This run uses the IHP SG13G2 PDK with a modified .lib file. The gates' delay, capacitance and power values were changed, so the results differ from those of the original IHP SG13G2. The other PDK files (.lef, .gds, wire RC) are unchanged.

### src/rtl/branch_pkg.sv
// Shared types for the branch resolution queue: the queued prediction entry
// and a saturating increment helper for the statistics counters.
package branch_pkg;
    localparam int PCW = 32;

    typedef struct packed {
        logic [PCW-1:0] pc;
        logic           taken;
    } pred_entry_t;

    // Callers pass counters zero-extended to 32 bits; max is the all-ones value of the counter width.
    function automatic logic [31:0] sat_inc(input logic [31:0] count, input logic [31:0] max);
        return (count >= max) ? max : count + 32'd1;
    endfunction
endpackage

### src/rtl/branch_pred_fifo.sv
// In-order store of issued predictions. Pointers carry an extra wrap bit so
// full and empty fall out of the pointer difference.
module branch_pred_fifo
    import branch_pkg::*;
#(
    parameter int DEPTH = 4
) (
    input  logic                     clk,
    input  logic                     reset,
    input  logic                     flush,
    input  logic                     push,
    input  logic                     pop,
    input  pred_entry_t              din,
    output pred_entry_t              dout,
    output logic                     full,
    output logic                     empty,
    output logic [$clog2(DEPTH):0]   occupancy
);
    localparam int AW = $clog2(DEPTH);

    logic [AW:0] wptr_q, wptr_d, rptr_q, rptr_d;
    pred_entry_t mem_q [DEPTH];
    pred_entry_t mem_d [DEPTH];
    logic        push_ok, pop_ok;

    assign occupancy = wptr_q - rptr_q;
    assign full      = (occupancy == (AW+1)'(DEPTH));
    assign empty     = (wptr_q == rptr_q);
    assign push_ok   = push && !full && !flush;
    assign pop_ok    = pop && !empty && !flush;
    assign dout      = mem_q[rptr_q[AW-1:0]];

    always_comb begin
        wptr_d = wptr_q;
        rptr_d = rptr_q;
        mem_d  = mem_q;
        if (flush) begin
            wptr_d = '0;
            rptr_d = '0;
        end else begin
            if (push_ok) begin
                mem_d[wptr_q[AW-1:0]] = din;
                wptr_d = wptr_q + 1'b1;
            end
            if (pop_ok)
                rptr_d = rptr_q + 1'b1;
        end
    end

    always_ff @(posedge clk) begin
        if (reset) begin
            wptr_q <= '0;
            rptr_q <= '0;
        end else begin
            wptr_q <= wptr_d;
            rptr_q <= rptr_d;
        end
    end

    // Storage needs no reset: entries are only read once written.
    always_ff @(posedge clk) begin
        mem_q <= mem_d;
    end
endmodule

### src/rtl/branch_resolution_queue.sv
// Pairs resolved branch outcomes with the oldest outstanding prediction and
// emits a registered training update plus saturating statistics.
module branch_resolution_queue
    import branch_pkg::*;
#(
    parameter int DEPTH = 4,
    parameter int PCW   = branch_pkg::PCW,
    parameter int CNTW  = 16
) (
    input  logic                     clk,
    input  logic                     reset,
    input  logic                     flush,
    input  logic                     pred_valid,
    input  logic [PCW-1:0]           pred_PC,
    input  logic                     pred_taken,
    output logic                     pred_ready,
    input  logic                     res_valid,
    input  logic                     res_taken,
    output logic                     upd_valid,
    output logic [PCW-1:0]           upd_PC,
    output logic                     upd_result,
    output logic                     mispredict,
    output logic [$clog2(DEPTH):0]   occupancy,
    output logic [CNTW-1:0]          branch_count,
    output logic [CNTW-1:0]          mispredict_count,
    output logic                     overflow_err,
    output logic                     underflow_err
);
    localparam logic [31:0] CNT_MAX = 32'((64'd1 << CNTW) - 64'd1);

    pred_entry_t fifo_din, head;
    logic        full, empty, pop_ok, miss;

    logic            upd_valid_q, upd_valid_d;
    logic [PCW-1:0]  upd_pc_q, upd_pc_d;
    logic            upd_result_q, upd_result_d;
    logic            mispredict_q, mispredict_d;
    logic [CNTW-1:0] branch_count_q, branch_count_d;
    logic [CNTW-1:0] mispredict_count_q, mispredict_count_d;
    logic            overflow_err_q, overflow_err_d;
    logic            underflow_err_q, underflow_err_d;

    assign fifo_din.pc    = pred_PC;
    assign fifo_din.taken = pred_taken;

    branch_pred_fifo #(.DEPTH(DEPTH)) u_fifo (
        .clk       (clk),
        .reset     (reset),
        .flush     (flush),
        .push      (pred_valid),
        .pop       (res_valid),
        .din       (fifo_din),
        .dout      (head),
        .full      (full),
        .empty     (empty),
        .occupancy (occupancy)
    );

    assign pred_ready = !full;
    assign pop_ok     = res_valid && !empty && !flush;
    assign miss       = res_taken ^ head.taken;

    always_comb begin
        upd_valid_d        = pop_ok;
        upd_pc_d           = upd_pc_q;
        upd_result_d       = upd_result_q;
        mispredict_d       = mispredict_q;
        branch_count_d     = branch_count_q;
        mispredict_count_d = mispredict_count_q;
        // Flush suppresses both error flags along with the dropped push/pop.
        overflow_err_d     = overflow_err_q  || (pred_valid && full  && !flush);
        underflow_err_d    = underflow_err_q || (res_valid  && empty && !flush);
        if (pop_ok) begin
            upd_pc_d       = head.pc;
            upd_result_d   = res_taken;
            mispredict_d   = miss;
            branch_count_d = CNTW'(sat_inc(32'(branch_count_q), CNT_MAX));
            if (miss)
                mispredict_count_d = CNTW'(sat_inc(32'(mispredict_count_q), CNT_MAX));
        end
    end

    always_ff @(posedge clk) begin
        if (reset) begin
            upd_valid_q        <= 1'b0;
            upd_pc_q           <= '0;
            upd_result_q       <= 1'b0;
            mispredict_q       <= 1'b0;
            branch_count_q     <= '0;
            mispredict_count_q <= '0;
            overflow_err_q     <= 1'b0;
            underflow_err_q    <= 1'b0;
        end else begin
            upd_valid_q        <= upd_valid_d;
            upd_pc_q           <= upd_pc_d;
            upd_result_q       <= upd_result_d;
            mispredict_q       <= mispredict_d;
            branch_count_q     <= branch_count_d;
            mispredict_count_q <= mispredict_count_d;
            overflow_err_q     <= overflow_err_d;
            underflow_err_q    <= underflow_err_d;
        end
    end

    assign upd_valid        = upd_valid_q;
    assign upd_PC           = upd_pc_q;
    assign upd_result       = upd_result_q;
    assign mispredict       = mispredict_q;
    assign branch_count     = branch_count_q;
    assign mispredict_count = mispredict_count_q;
    assign overflow_err     = overflow_err_q;
    assign underflow_err    = underflow_err_q;
endmodule

### config.mk
export PLATFORM = ihp-sg13g2
export DESIGN_NAME = branch_resolution_queue
export DESIGN_NICKNAME = d
export VERILOG_FILES = /design/src/rtl/branch_pkg.sv /design/src/rtl/branch_pred_fifo.sv /design/src/rtl/branch_resolution_queue.sv
export SDC_FILE = /design/constraint.sdc
export NUM_CORES = 1
export LEC_CHECK = 0
export ABC_CLOCK_PERIOD_IN_PS = 1800
export BUFFER_PORTS_ARGS = -buffer_cell sg13g2_buf_2
export CAP_MARGIN = 30
export CORE_ASPECT_RATIO = 0.8
export CORE_UTILIZATION = 50
export CTS_BUF_LIST = sg13g2_buf_4 sg13g2_buf_8 sg13g2_buf_16
export CTS_CLUSTER_DIAMETER = 100
export DETAILED_ROUTE_END_ITERATION = 7
export HOLD_SLACK_MARGIN = 0.05
export LIB_FILES = /design/modified/sg13g2_stdcell_typ_1p20V_25C.lib
export PLACE_DENSITY = 0.75
export SETUP_SLACK_MARGIN = 0.02
export SKIP_CTS_REPAIR_TIMING = 1
export SYNTH_ARGS = -nofsm -noshare
export SYNTH_HDL_FRONTEND = slang
export SYNTH_SLANG_ARGS = --single-unit
### constraint.sdc
create_clock -name clk -period 1.8 [get_ports clk]
set_input_delay 0.36 -clock clk [delete_from_list [all_inputs] [get_ports clk]]
set_output_delay 0.36 -clock clk [all_outputs]
set_load 0.01 [all_outputs]
### ihp-sg13g2_excerpts/config.mk
# Excerpt of ihp-sg13g2/config.mk
# A value set with ?= is a default, which the design's own settings replace.
export DONT_USE_CELLS += \
sg13g2_lgcp_1 \
sg13g2_sighold \
sg13g2_slgcp_1 \
sg13g2_dfrbp_2
export MIN_ROUTING_LAYER    ?= Metal2
export MAX_ROUTING_LAYER    ?= Metal5
### ihp-sg13g2_excerpts/tech.lef
# Excerpt of ihp-sg13g2/lef/sg13g2_tech.lef
LAYER Metal1
  TYPE ROUTING ;
  DIRECTION HORIZONTAL ;
  PITCH 0.42 ;
  WIDTH 0.16 ;
END Metal1
LAYER Metal2
  TYPE ROUTING ;
  DIRECTION VERTICAL ;
  PITCH 0.48 ;
  WIDTH 0.20 ;
END Metal2
LAYER Metal3
  TYPE ROUTING ;
  DIRECTION HORIZONTAL ;
  PITCH 0.42 ;
  WIDTH 0.20 ;
END Metal3
LAYER Metal4
  TYPE ROUTING ;
  DIRECTION VERTICAL ;
  PITCH 0.48 ;
  WIDTH 0.20 ;
END Metal4
LAYER Metal5
  TYPE ROUTING ;
  DIRECTION HORIZONTAL ;
  PITCH 0.42 ;
  WIDTH 0.20 ;
END Metal5
# Excerpt of ihp-sg13g2/lef/sg13g2_stdcell.lef
SITE CoreSite
  CLASS CORE ;
  SIZE 0.48 BY 3.78 ;
END CoreSite
### ihp-sg13g2_excerpts/setRC.tcl
# Excerpt of ihp-sg13g2/setRC.tcl
# Resistance in kohm and capacitance in pF, per um of wire. Final timing uses extracted values instead.
set_layer_rc -layer Metal2 -resistance 2.53519E-03 -capacitance 1.69121E-04
set_layer_rc -layer Metal3 -resistance 1.54329E-03 -capacitance 1.82832E-04
set_layer_rc -layer Metal4 -resistance 6.31424E-04 -capacitance 1.66454E-04
set_layer_rc -layer Metal5 -resistance 6.84051E-04 -capacitance 8.57431E-05
set_wire_rc -signal -resistance 2.07259E-03 -capacitance 1.73072E-04
set_wire_rc -clock -resistance 2.48603E-03 -capacitance 1.44812E-04
### ihp-sg13g2_excerpts/modified/cells.lib
/* Modified .lib (not the original IHP SG13G2 values) */
/* Excerpt of the modified library that the flow read. It holds, for a selection of cell families,
   the type with the most instances after synthesis (run 1). Some cells of the worst setup path
   after synthesis (run 1) are included. Delay tables are given for some arcs of that path, cut to
   the rows and columns near its slews and loads. Where several tables fit an arc's edges, the
   slowest sets its delay; tables that set no delay on this path are left out. The other tables are
   samples, cut to their first index points. Other cells, attributes and tables are omitted. */
/* /design/modified/sg13g2_stdcell_typ_1p20V_25C.lib (modified) */
library (sg13g2_stdcell_typ_1p20V_25C) {
  delay_model : table_lookup;
  capacitive_load_unit (1,pf);
  leakage_power_unit : "1pW";
  time_unit : "1ns";
  voltage_unit : "1V";
  nom_voltage : 1.2;
  power_lut_template (POWER_7x7ds1) {
    variable_1 : input_transition_time;
    variable_2 : total_output_net_capacitance;
  }
  lu_table_template (TIMING_DELAY_7x7ds1) {
    variable_1 : input_net_transition;
    variable_2 : total_output_net_capacitance;
  }
  power_lut_template (passive_POWER_7x1ds1) {
    variable_1 : input_transition_time;
  }
  cell (sg13g2_a21oi_1) {
    area : 9.072;
    cell_leakage_power : 83.5682;
    pin (Y) {
      direction : "output";
      function : "!((A1*A2)+B1)";
      max_capacitance : 0.3;
    }
    pin (A1) {
      direction : "input";
      capacitance : 0.00340573;
      rise_capacitance : 0.00337409;
      fall_capacitance : 0.00343737;
    }
    pin (A2) {
      direction : "input";
      capacitance : 0.00344592;
      rise_capacitance : 0.00349828;
      fall_capacitance : 0.00339357;
    }
    pin (B1) {
      direction : "input";
      capacitance : 0.00325247;
      rise_capacitance : 0.00333214;
      fall_capacitance : 0.0031728;
    }
  }
  cell (sg13g2_a221oi_1) {
    area : 14.5152;
    pin (Y) {
      direction : "output";
      function : "!((A1*A2)+(B1*B2)+C1)";
      max_capacitance : 0.3;
      timing () {
        related_pin : "A2";
        timing_sense : negative_unate;
        timing_type : combinational;
        when : "(A1 * B1 * !B2 * !C1)";
        cell_rise (TIMING_DELAY_7x7ds1) {
          index_1 ("0.0186, 0.0966");
          index_2 ("0.001, 0.0234");
          values ( \
            "0.102014, 0.27372", \
            "0.128044, 0.300831" \
          );
        }
      }
    }
    pin (A1) {
      direction : "input";
      capacitance : 0.0033522;
      rise_capacitance : 0.00332361;
      fall_capacitance : 0.00338079;
    }
    pin (A2) {
      direction : "input";
      capacitance : 0.00339279;
      rise_capacitance : 0.00344736;
      fall_capacitance : 0.00333823;
    }
    pin (B1) {
      direction : "input";
      capacitance : 0.00330472;
      rise_capacitance : 0.00329532;
      fall_capacitance : 0.00331412;
    }
    pin (B2) {
      direction : "input";
      capacitance : 0.00341327;
      rise_capacitance : 0.00348633;
      fall_capacitance : 0.00334021;
    }
    pin (C1) {
      direction : "input";
      capacitance : 0.00322717;
      rise_capacitance : 0.00331471;
      fall_capacitance : 0.00313963;
    }
  }
  cell (sg13g2_and4_1) {
    area : 14.5152;
    cell_leakage_power : 59.2445;
    pin (X) {
      direction : "output";
      function : "(A*B*C*D)";
      max_capacitance : 0.3;
      timing () {
        related_pin : "A";
        timing_sense : positive_unate;
        timing_type : combinational;
        cell_rise (TIMING_DELAY_7x7ds1) {
          index_1 ("0.0186, 0.0966");
          index_2 ("0.001, 0.0234");
          values ( \
            "0.0955777, 0.165186", \
            "0.120842, 0.191027" \
          );
        }
      }
    }
    pin (A) {
      direction : "input";
      capacitance : 0.00293851;
      rise_capacitance : 0.00292194;
      fall_capacitance : 0.00295509;
    }
    pin (B) {
      direction : "input";
      capacitance : 0.00309478;
      rise_capacitance : 0.00313752;
      fall_capacitance : 0.00305202;
    }
    pin (C) {
      direction : "input";
      capacitance : 0.00308908;
      rise_capacitance : 0.00314336;
      fall_capacitance : 0.00303479;
    }
    pin (D) {
      direction : "input";
      capacitance : 0.00309895;
      rise_capacitance : 0.00316494;
      fall_capacitance : 0.00303294;
    }
  }
  cell (sg13g2_buf_1) {
    area : 7.2576;
    cell_leakage_power : 45.23;
    pin (X) {
      direction : "output";
      function : "A";
      max_capacitance : 0.3;
      timing () {
        related_pin : "A";
        timing_sense : positive_unate;
        timing_type : combinational;
        cell_fall (TIMING_DELAY_7x7ds1) {
          index_1 ("0.0186, 0.0966");
          index_2 ("0.0234, 0.039, 0.0648");
          values ( \
            "0.122996, 0.162762, 0.228192", \
            "0.162035, 0.201877, 0.267358" \
          );
        }
      }
    }
    pin (A) {
      direction : "input";
      capacitance : 0.00307821;
      rise_capacitance : 0.00311811;
      fall_capacitance : 0.00303831;
    }
  }
  cell (sg13g2_dfrbpq_1) {
    area : 48.9888;
    cell_leakage_power : 255.258;
    pin (Q) {
      direction : "output";
      function : "IQ";
      max_capacitance : 0.3;
      timing () {
        related_pin : "CLK";
        timing_sense : non_unate;
        timing_type : rising_edge;
        cell_rise (TIMING_DELAY_7x7ds1) {
          index_1 ("0.0186, 0.0966");
          index_2 ("0.001, 0.0234");
          values ( \
            "0.112545, 0.15952", \
            "0.139596, 0.186985" \
          );
        }
      }
    }
    pin (CLK) {
      direction : "input";
      capacitance : 0.00307434;
      rise_capacitance : 0.00329598;
      fall_capacitance : 0.00281577;
      internal_power () {
        rise_power (passive_POWER_7x1ds1) {
          index_1 ("0.0186, 0.0966, 0.174");
          values ( \
            "0.0217622, 0.0210012, 0.0210532" \
          );
        }
      }
    }
    pin (D) {
      direction : "input";
      capacitance : 0.00157578;
      rise_capacitance : 0.00156458;
      fall_capacitance : 0.00158699;
    }
    pin (RESET_B) {
      direction : "input";
      capacitance : 0.00564619;
      rise_capacitance : 0.00565721;
      fall_capacitance : 0.005637;
    }
    ff (IQ,IQN) {
      clear : "RESET_B'";
      clocked_on : "CLK";
      next_state : "D";
    }
  }
  cell (sg13g2_inv_1) {
    area : 5.4432;
    cell_leakage_power : 31.5016;
    pin (Y) {
      direction : "output";
      function : "!(A)";
      max_capacitance : 0.3;
      timing () {
        related_pin : "A";
        timing_sense : negative_unate;
        timing_type : combinational;
        cell_rise (TIMING_DELAY_7x7ds1) {
          index_1 ("0.0186, 0.0966, 0.174");
          index_2 ("0.001, 0.0234");
          values ( \
            "0.0158348, 0.0653706", \
            "0.0306717, 0.0980818", \
            "0.0380837, 0.123993" \
          );
        }
      }
    }
    pin (A) {
      direction : "input";
      capacitance : 0.0040431;
      rise_capacitance : 0.00411607;
      fall_capacitance : 0.00397015;
    }
  }
  cell (sg13g2_mux2_1) {
    area : 18.144;
    cell_leakage_power : 189.681;
    pin (X) {
      direction : "output";
      function : "(!S*A0)+(S*A1)";
      max_capacitance : 0.3;
      timing () {
        related_pin : "A0";
        timing_sense : positive_unate;
        timing_type : combinational;
        cell_rise (TIMING_DELAY_7x7ds1) {
          index_1 ("0.0186, 0.0966");
          index_2 ("0.001, 0.0234");
          values ( \
            "0.074652, 0.141382", \
            "0.108209, 0.175254" \
          );
        }
      }
      internal_power () {
        related_pin : "S";
        rise_power (POWER_7x7ds1) {
          index_1 ("0.0186, 0.0966, 0.174");
          index_2 ("0.001, 0.0234");
          values ( \
            "0.0121629, 0.0126729", \
            "0.0120405, 0.0125246", \
            "0.0119987, 0.0123879" \
          );
        }
      }
    }
    pin (A0) {
      direction : "input";
      capacitance : 0.00305861;
      rise_capacitance : 0.00310531;
      fall_capacitance : 0.00301189;
    }
    pin (A1) {
      direction : "input";
      capacitance : 0.00317307;
      rise_capacitance : 0.00321959;
      fall_capacitance : 0.00312655;
    }
    pin (S) {
      direction : "input";
      capacitance : 0.00555534;
      rise_capacitance : 0.00560625;
      fall_capacitance : 0.00550443;
    }
  }
  cell (sg13g2_nand2_1) {
    area : 7.2576;
    cell_leakage_power : 43.0602;
    pin (Y) {
      direction : "output";
      function : "!(A*B)";
      max_capacitance : 0.3;
      internal_power () {
        related_pin : "B";
        rise_power (POWER_7x7ds1) {
          index_1 ("0.0186, 0.0966, 0.174");
          index_2 ("0.001, 0.0234, 0.039");
          values ( \
            "0.00375957, 0.00404393, 0.00399636", \
            "0.00346555, 0.00378157, 0.00379158", \
            "0.00368978, 0.00366271, 0.00373423" \
          );
        }
      }
    }
    pin (A) {
      direction : "input";
      capacitance : 0.00412688;
      rise_capacitance : 0.00418653;
      fall_capacitance : 0.00406723;
    }
    pin (B) {
      direction : "input";
      capacitance : 0.00425871;
      rise_capacitance : 0.00442732;
      fall_capacitance : 0.00409009;
    }
  }
  cell (sg13g2_nand2b_1) {
    area : 9.072;
    pin (Y) {
      direction : "output";
      function : "!(!A_N*B)";
      max_capacitance : 0.3;
      timing () {
        related_pin : "A_N";
        timing_sense : positive_unate;
        timing_type : combinational;
        cell_fall (TIMING_DELAY_7x7ds1) {
          index_1 ("0.0966, 0.174, 0.3294");
          index_2 ("0.001, 0.0234");
          values ( \
            "0.088218, 0.178083", \
            "0.106801, 0.196942", \
            "0.132665, 0.223824" \
          );
        }
      }
    }
    pin (A_N) {
      direction : "input";
      capacitance : 0.00320632;
      rise_capacitance : 0.0032491;
      fall_capacitance : 0.00316353;
    }
    pin (B) {
      direction : "input";
      capacitance : 0.00432628;
      rise_capacitance : 0.00449551;
      fall_capacitance : 0.00415707;
    }
  }
  cell (sg13g2_nand3_1) {
    area : 9.072;
    pin (Y) {
      direction : "output";
      function : "!(A*B*C)";
      max_capacitance : 0.3;
      timing () {
        related_pin : "C";
        timing_sense : negative_unate;
        timing_type : combinational;
        cell_fall (TIMING_DELAY_7x7ds1) {
          index_1 ("0.174, 0.3294, 0.6408");
          index_2 ("0.001, 0.0234");
          values ( \
            "0.0928968, 0.23267", \
            "0.114622, 0.274749", \
            "0.142968, 0.344444" \
          );
        }
      }
    }
    pin (A) {
      direction : "input";
      capacitance : 0.00411807;
      rise_capacitance : 0.00416951;
      fall_capacitance : 0.00406663;
    }
    pin (B) {
      direction : "input";
      capacitance : 0.00430357;
      rise_capacitance : 0.00445432;
      fall_capacitance : 0.00415282;
    }
    pin (C) {
      direction : "input";
      capacitance : 0.00426021;
      rise_capacitance : 0.00443336;
      fall_capacitance : 0.00408707;
    }
  }
  cell (sg13g2_nor2_1) {
    area : 7.2576;
    cell_leakage_power : 46.4372;
    pin (Y) {
      direction : "output";
      function : "!(A+B)";
      max_capacitance : 0.3;
    }
    pin (A) {
      direction : "input";
      capacitance : 0.00389207;
      rise_capacitance : 0.00385559;
      fall_capacitance : 0.00392855;
    }
    pin (B) {
      direction : "input";
      capacitance : 0.0037364;
      rise_capacitance : 0.00383075;
      fall_capacitance : 0.00364204;
    }
  }
  cell (sg13g2_nor4_2) {
    area : 21.7728;
    pin (Y) {
      direction : "output";
      function : "!(A+B+C+D)";
      max_capacitance : 0.6;
      timing () {
        related_pin : "B";
        timing_sense : negative_unate;
        timing_type : combinational;
        cell_rise (TIMING_DELAY_7x7ds1) {
          index_1 ("0.0966, 0.174, 0.3294");
          index_2 ("0.001, 0.0468, 0.078");
          values ( \
            "0.160762, 0.497648, 0.723205", \
            "0.180906, 0.523553, 0.749588", \
            "0.208663, 0.572677, 0.799927" \
          );
        }
      }
    }
    pin (A) {
      direction : "input";
      capacitance : 0.00737137;
      rise_capacitance : 0.00728621;
      fall_capacitance : 0.00745651;
    }
    pin (B) {
      direction : "input";
      capacitance : 0.00731796;
      rise_capacitance : 0.00729576;
      fall_capacitance : 0.00734016;
    }
    pin (C) {
      direction : "input";
      capacitance : 0.00726024;
      rise_capacitance : 0.00729619;
      fall_capacitance : 0.00722428;
    }
    pin (D) {
      direction : "input";
      capacitance : 0.00708348;
      rise_capacitance : 0.00731991;
      fall_capacitance : 0.00684705;
    }
  }
  cell (sg13g2_o21ai_1) {
    area : 9.072;
    cell_leakage_power : 68.3856;
    pin (Y) {
      direction : "output";
      function : "!((A1+A2)*B1)";
      max_capacitance : 0.3;
      timing () {
        related_pin : "A1";
        timing_sense : negative_unate;
        timing_type : combinational;
        cell_rise (TIMING_DELAY_7x7ds1) {
          index_1 ("0.0186, 0.0966, 0.174");
          index_2 ("0.001, 0.0234");
          values ( \
            "0.0541416, 0.181138", \
            "0.0772321, 0.207386", \
            "0.092246, 0.22985" \
          );
        }
      }
    }
    pin (A1) {
      direction : "input";
      capacitance : 0.00364127;
      rise_capacitance : 0.00374131;
      fall_capacitance : 0.00354123;
    }
    pin (A2) {
      direction : "input";
      capacitance : 0.00360785;
      rise_capacitance : 0.00380974;
      fall_capacitance : 0.00340595;
    }
    pin (B1) {
      direction : "input";
      capacitance : 0.0034664;
      rise_capacitance : 0.00356359;
      fall_capacitance : 0.00336921;
    }
  }
  cell (sg13g2_or2_1) {
    area : 9.072;
    cell_leakage_power : 67.788;
    pin (X) {
      direction : "output";
      function : "(A+B)";
      max_capacitance : 0.3;
      timing () {
        related_pin : "A";
        timing_sense : positive_unate;
        timing_type : combinational;
        cell_rise (TIMING_DELAY_7x7ds1) {
          index_1 ("0.0186, 0.0966, 0.174");
          index_2 ("0.001, 0.0234");
          values ( \
            "0.072713, 0.15782", \
            "0.120654, 0.206436", \
            "0.151571, 0.238475" \
          );
        }
      }
    }
    pin (A) {
      direction : "input";
      capacitance : 0.00261688;
      rise_capacitance : 0.00260686;
      fall_capacitance : 0.00262688;
    }
    pin (B) {
      direction : "input";
      capacitance : 0.00243495;
      rise_capacitance : 0.0024899;
      fall_capacitance : 0.00237999;
    }
  }
  cell (sg13g2_tiehi) {
    area : 7.2576;
    cell_leakage_power : 27.2911;
    pin (L_HI) {
      direction : "output";
      function : "1";
    }
  }
  cell (sg13g2_xnor2_1) {
    area : 14.5152;
    cell_leakage_power : 120.756;
    pin (Y) {
      direction : "output";
      function : "!(A^B)";
      max_capacitance : 0.3;
      timing () {
        related_pin : "A";
        timing_sense : non_unate;
        timing_type : combinational;
        cell_rise (TIMING_DELAY_7x7ds1) {
          index_1 ("0.0186, 0.0966");
          index_2 ("0.001, 0.0234, 0.039");
          values ( \
            "0.0549401, 0.188279, 0.27911", \
            "0.0827572, 0.220769, 0.311968" \
          );
        }
      }
    }
    pin (A) {
      direction : "input";
      capacitance : 0.00775807;
      rise_capacitance : 0.00780387;
      fall_capacitance : 0.00771227;
    }
    pin (B) {
      direction : "input";
      capacitance : 0.00702187;
      rise_capacitance : 0.00705126;
      fall_capacitance : 0.00699247;
    }
  }
}
The following results are with the modified .lib, not the original.
# == The excerpt's cells in the synthesized netlist (run 1) ==
# synth_cell_usage
cell_type,count,total_area_um2
dfrbpq_1,207,10140.7
mux2_1,135,2449.4
nand2_1,74,537.1
a21oi_1,59,535.2
buf_1,25,181.4
nor2_1,24,174.2
nand3_1,13,117.9
and4_1,11,159.7
inv_1,11,59.9
xnor2_1,10,145.2
nand2b_1,5,45.4
or2_1,5,45.4
nor4_2,4,87.1
a221oi_1,4,58.1
o21ai_1,3,27.2
tiehi,1,7.3
types not in the excerpt (16),122,2311.5
total,713,17082.6

# == Worst setup path after synthesis (run 1), arc by arc ==
# No wires, ideal clock.
# synth_path_start
kind,input port to flip-flop
port_arrival_ns,0.3600
# synth_path_arcs
cell_type,arc,edge_in_out,in_slew_ns,load_cap_pF,cell_delay_ns
buf_1,A -> X,fall -> fall,0.0000,0.0261,0.1205
nand2b_1,A_N -> Y,fall -> fall,0.1000,0.0030,0.0972
buf_1,A -> X,fall -> fall,0.0331,0.0477,0.1922
nor4_2,B -> Y,fall -> rise,0.1740,0.0318,0.4113
nand3_1,C -> Y,rise -> fall,0.4013,0.0033,0.1389
a221oi_1,A2 -> Y,fall -> rise,0.0827,0.0016,0.1277
# synth_path_end
arrival_ns,1.4479
t_required_ns,1.7018
setup_slack_ns,0.2539

The following results are with the modified .lib, not the original.
==> reports/results.tsv, run 1 <==
stage	metric	value	unit
clocking	numCtsBuffers	31	
die	initial_utilization	0.5104	
min_path	hold_path.class	input port to flip-flop	
setup_path	worstPathMaxFanout	6	
die	design.die.area	48410	um^2
setup_path	critical_path_class	flip-flop to output pin	
setup_path	cp-end-kind	output pin	
sta	slew-limit-headroom	0.7893	
sta	setup_violations	0	
power	pwr-share-seq	0.727	
global_route	grt_remaining_overflow	0	
finish	fin_cells	1083	
route	dr_total_vias	6071	
clocking	clk_pin_slew	0.03	ns
finish	drive_gt1_frac	0.1671	
yosys	yosysWarnings	1	
sta	finalHoldViolCount	0	
sta	tightestPinTransition	0.5283	ns
die	rows	43	
sta	holdWs	0.1744	ns
route	routed_wl	28950	um
global_route	antenna_found_initial	0	
power	vdd_drop_max	20970	uV
sta	max_freq	0.5975	GHz
power	power.share.clock	0.231	
sta	grt_setup_unrepaired	false	
finish	fill_cells	1593	
setup_path	worstPathRequired	1.44	ns
job	maxCapViolCount	0	
die	die_w	241.7	um
global_route	grt_start_max_net_pins	9	
clocking	htreeDepth	2	
die	ioPinCount	112	
sta	setup-tns-final	0	ns
route	vias_per_cell	5.606	
sta	fin_crit_sh	0.9299	
clocking	clk_latency	0.38	ns
power	swShare	0.1039	
power	combPwrFrac	0.042	
clocking	clkSinkCount	207	
power	p_int	16.67	mW
route	drc	0	
finish	fin_nets	1121	
sta	drv_fanout	0	
finish	num_antenna_cells	0	
placed_design	place.gp.congestion	0.4822	
die	fp.dieH	200.3	um
yosys	synth_cell_types	32	
global_route	grt_first_pass_wirelength	45320	um
route	drtPass1Iterations	4	
placed_design	portBuffers	111	
placed_design	place_hpwl	21830	um
die	core_area	33470	um^2
yosys	netlist_instances	713	
clocking	cts_tree	built	
placed_design	dpl.cell_count	1049	
power	p_per_area	882.0	nW/um^2
route	drtAntennaViolNets	0	
global_route	grt_use_total	0.07951	
yosys	avgSynthCellArea	23.96	um^2
global_route	grt_pass1_vias	6574	
power	power_switching	1.933	mW
finish	areaGrowthSynthToFinish	23.48	%
setup_path	crit_arrival	1.31	ns
run_status	status	complete, no violations	
clocking	clockBufferDepth	3	
route	wl_per_cell	26.73	um
finish	layout_common_cells	dfrbpq_1 (207), tiehi (207), mux2_1 (135), buf_2 (125), nand2_1 (74)	
route	drtIter0Drc	222	
clocking	root_buffer	buf_8	
sta	fin_crit	1.674	ns
setup_path	start_kind	flip-flop	
yosys	syn_area	17080	um^2
die	taps	0	
power	leakagePower	442.4	nW
yosys	synth-seq-area-share	0.5936	
sta	drv_slew	0	
sta	fin_worst_skew	0.008629	ns
yosys	synth-seq-cells	207	
[per-layer routing]
metal   track usage  routed length (um)  up-vias
Metal5            0                   0        -
Metal4            0                 350        0
Metal3       0.1338               13400       58
Metal2       0.1901               15200     2727
Metal1            -                   -     3286
[stage by stage]
| stage | total power [mW] | util | setup slack [ns] | cell area, um^2 |
|---|---|---|---|---|
| 6_report | 18.61 | 0.6302 | 0.1262 | 21090 |
| 5_1_grt | 18.92 | 0.6302 | 0.02073 | 21090 |
| 4_1_cts | 18.66 | 0.6302 | 0.1027 | 21090 |
| 3_5_place_dp | 14.43 | 0.5886 | 0.1150 | 19700 |
| 3_3_place_gp | 14.41 | 0.5886 | 0.1735 | 19700 |
| 2_1_floorplan | 14.22 | - | 0.2539 | 18580 |
[flip-flops by register name, summed over array words and instances, names as in the netlist]
signal / count
mispredict_count: 16
u_fifo.rptr_q: 3
upd_PC: 32
overflow_err: 1
u_fifo.mem_q: 132
branch_count: 16
underflow_err: 1
upd_valid: 1
mispredict: 1
u_fifo.wptr_q: 3
upd_result: 1
[cell type report]
type | instances | area (um^2) | area share
inverters | 11 | 59.88 | 0.002838
clock buffers | 33 | 1388 | 0.06580
flip-flops and latches | 207 | 10140 | 0.4807
repair buffers | 182 | 1657 | 0.07853
clock inverters | 1 | 5.443 | 0.0002580
tie cells | 207 | 1502 | 0.07122
multi-input cells | 442 | 6341 | 0.3006
[worst max-delay path, stage by stage, from the launching register on]
cell and delay (ns):
dfrbpq_1 0.19, xnor2_1 0.20, nand3b_1 0.23, buf_1 0.18, buf_2 0.12
[path summary, 6_finish.rpt]
kind	startpoint	endpoint	slack, ns	cells after the start
worst min register to register	upd_PC[25]$_SDFFE_PP0P_	upd_PC[25]$_SDFFE_PP0P_	0.23	2
worst min-delay path	res_taken	upd_result$_SDFFE_PP0P_	0.17	3
worst max register to register	u_fifo.rptr_q[2]$_SDFFE_PP0P_	u_fifo.mem_q[6]$_DFFE_PP_	0.17	6
worst max-delay path	u_fifo.rptr_q[0]$_SDFFE_PP0P_	pred_ready	0.13	4
[synth_stat cells, drive strengths merged]
library cell    n  share of area
xor2            5         0.0042
nand3          13         0.0069
dfrbpq        207           0.59
and4           11         0.0093
a221oi          4         0.0034
inv            11         0.0035
and2            2         0.0011
nor2b           9         0.0048
or4             1        0.00085
and3           13         0.0097
nor4            4         0.0051
nor2           24          0.010
tiehi           1        0.00042
a21oi          59          0.031
or2             5         0.0027
nor3           23          0.014
mux4           33          0.074
nand4           6         0.0038
nand2          74          0.031
or3             2         0.0015
nand3b          1        0.00074
buf            52          0.031
nand2b          5         0.0027
xnor2          10         0.0085
mux2          135           0.14
o21ai           3         0.0016
[kinds of logic (layout without fill, tap and decap cells)]
kind of cell | after synthesis | in the layout | synth area share
multiplexers | 168 | 168 | 0.2170
AND/OR/NAND/NOR | 193 | 193 | 0.1050
AO/OA/AOI/OAI | 66 | 66 | 0.03633
XOR/XNOR | 15 | 15 | 0.01275
flip-flops | 207 | 207 | 0.5936
other | 1 | 207 | 0.0004249
buffers and inverters | 63 | 227 | 0.03484
[power groups by stage]
stage | Combinational [mW] | Sequential, mW | Clock [mW]
global route | 0.839 | 13.6 | 4.53
detailed placement | 0.767 | 13.7 | 0
CTS | 0.773 | 13.5 | 4.35
floorplan | 0.627 | 13.6 | 0
finish | 0.775 | 13.5 | 4.30
global placement | 0.759 | 13.7 | 0
Power figures use the tool's default switching activity.
==> inputs of run 2 (changes only) <==
- ABC_AREA: unset -> 1
The following results are with the modified .lib, not the original.
==> reports/results.tsv, run 2 <==
stage	metric	value	unit
sta	setup_violations	0	
run_status	status	complete, no violations	
route	routed_wl	31620	um
power	fin_total_pwr	18.28	mW
route	dr_total_vias	7486	
placed_design	placed_cell_area	19810	um^2
clocking	htreeDepth	2	
yosys	ys_top_cells_by_area	dfrbpq_1 (60%), o21ai_1 (9.4%), nand2_1 (7.3%)	
sta	setup-tns-final	0	ns
placed_design	place.gp.congestion	0.4788	
global_route	grt_pass1_vias	7899	
sta	max_freq	0.6042	GHz
finish	layout_common_cells	dfrbpq_1 (207), tiehi (207), o21ai_1 (177), nand2_1 (171), buf_2 (120)	
setup_path	worstPathRequired	1.44	ns
finish	drive_gt1_frac	0.1236	
die	fp.dieH	200.1	um
clocking	clk_latency	0.39	ns
route	drc	0	
sta	finalHoldViolCount	0	
clocking	cts_tree	built	
sta	grt_setup_unrepaired	false	
yosys	synth-seq-area-share	0.5951	
clocking	clk_pin_slew	0.03	ns
sta	drv_fanout	0	
yosys	netlist_instances	995	
route	drtPass1Iterations	4	
route	vias_per_cell	5.409	
min_path	hold_path.class	input port to flip-flop	
yosys	synth-seq-cells	207	
route	wl_per_cell	22.85	um
yosys	avgSynthCellArea	17.13	um^2
global_route	grt_remaining_overflow	0	
global_route	antenna_found_initial	0	
clocking	numCtsBuffers	31	
yosys	yosys.area.top_type	dfrbpq_1	
die	ioPinCount	112	
job	maxCapViolCount	0	
die	rows	43	
route	drtIter0Drc	303	
sta	fin_crit	1.655	ns
yosys	yosysWarnings	1	
die	initial_utilization	0.5091	
global_route	grt_use_total	0.08690	
die	design.die.area	48310	um^2
die	die_w	241.4	um
finish	fin_nets	1422	
yosys	synth_ff_type	dfrbpq_1	
placed_design	dpl.cell_count	1350	
route	drtAntennaViolNets	0	
power	leakagePower	420.1	nW
finish	final_cell_area	21210	um^2
power	p_per_area	862.0	nW/um^2
die	core_area	33470	um^2
sta	slew-limit-headroom	0.8749	
global_route	grt_start_max_net_pins	9	
clocking	clkSinkCount	207	
finish	fin_util	0.6337	
yosys	synth.cells.most_frequent	dfrbpq_1 (207), o21ai_1 (177), nand2_1 (171), inv_1 (86), a21oi_1 (75)	
clocking	clockBufferDepth	3	
setup_path	cp-end-kind	output pin	
sta	drv_slew	0	
yosys	synth_top_area_frac	0.5951	
placed_design	place_hpwl	24200	um
die	taps	0	
yosys	syn_area	17040	um^2
finish	num_antenna_cells	0	
sta	holdWs	0.1660	ns
finish	largest_reg_flops	132	
global_route	grt_first_pass_wirelength	50550	um
sta	fin_worst_skew	0.005622	ns
finish	max_flop_register	u_fifo.mem_q	
yosys	synth_most_common_cell	dfrbpq_1	
finish	areaGrowthSynthToFinish	24.46	%
sta	fin_ws	0.1448	ns
placed_design	post-place-ws	0.1358	ns
sta	tightestPinTransition	0.3138	ns
yosys	synth_cell_types	28	
setup_path	worstPathMaxFanout	6	
setup_path	start_kind	flip-flop	
setup_path	crit_arrival	1.30	ns
finish	fin_cells	1384	
power	vdd_drop_max	21970	uV
clocking	root_buffer	buf_8	
placed_design	portBuffers	111	
sta	fin_crit_sh	0.9195	
setup_path	critical_path_class	flip-flop to output pin	
## run 2: cell types whose count changed after synthesis, sizes merged, moves of 20 or more
cell,change
nand2b,+68
and3,+20
mux2,-135
inv,+78
nand2,+101
o21ai,+174
mux4,-33
nor3,-20
a221oi,+29
## run 2: path summary, 6_finish.rpt
path / depth (start not counted) / from / end / slack, ns
setup / recovery: 5 / u_fifo.rptr_q[0]$_SDFFE_PP0P_ / occupancy[2] / 0.14
hold / removal: 3 / res_taken / upd_result$_SDFFE_PP0P_ / 0.17
setup reg to reg: 8 / u_fifo.rptr_q[0]$_SDFFE_PP0P_ / upd_PC[18]$_SDFFE_PP0P_ / 0.21
hold reg to reg: 2 / u_fifo.mem_q[77]$_DFFE_PP_ / u_fifo.mem_q[77]$_DFFE_PP_ / 0.22
## run 2: cell families after synthesis
kind of cell / synth area share
simple gates: 0.1657
compound gates: 0.1631
flops: 0.5951
buf+inv: 0.06122
xor+xnor: 0.01448
other cells: 0.0004259
## run 2: critical path, cell delays in order (launching register included)
cell and delay [ns]:
dfrbpq_1 0.20, buf_2 0.19, nand2_1 0.12, a21oi_1 0.11, xnor2_1 0.15, buf_2 0.14
## run 2: area by class of cell
| cell class | count | area, um^2 |
|---|---|---|
| fill | 1710 | 12260 |
| sequential | 207 | 10140 |
| multi-input combinational | 633 | 5850 |
| timing repair buffer | 214 | 1829 |
| tie | 207 | 1502 |
| clock buffer | 33 | 1388 |
| inverter | 89 | 493.5 |
| clock inverter | 1 | 5.443 |
## run 2: layer usage
layer   wire length, um  global-route usage  vias to the layer above
Metal1                -                   -                     4077
Metal3            13860              0.1394                       79
Metal4              465                   0                        2
Metal5               17                   0                        -
Metal2            17280              0.2167                     3328
## run 2: power breakdown
group	switching, mW	internal [mW]
Sequential	0.127	13.1
Clock	1.50	2.80
Combinational	0.331	0.437
Total	1.96	16.3
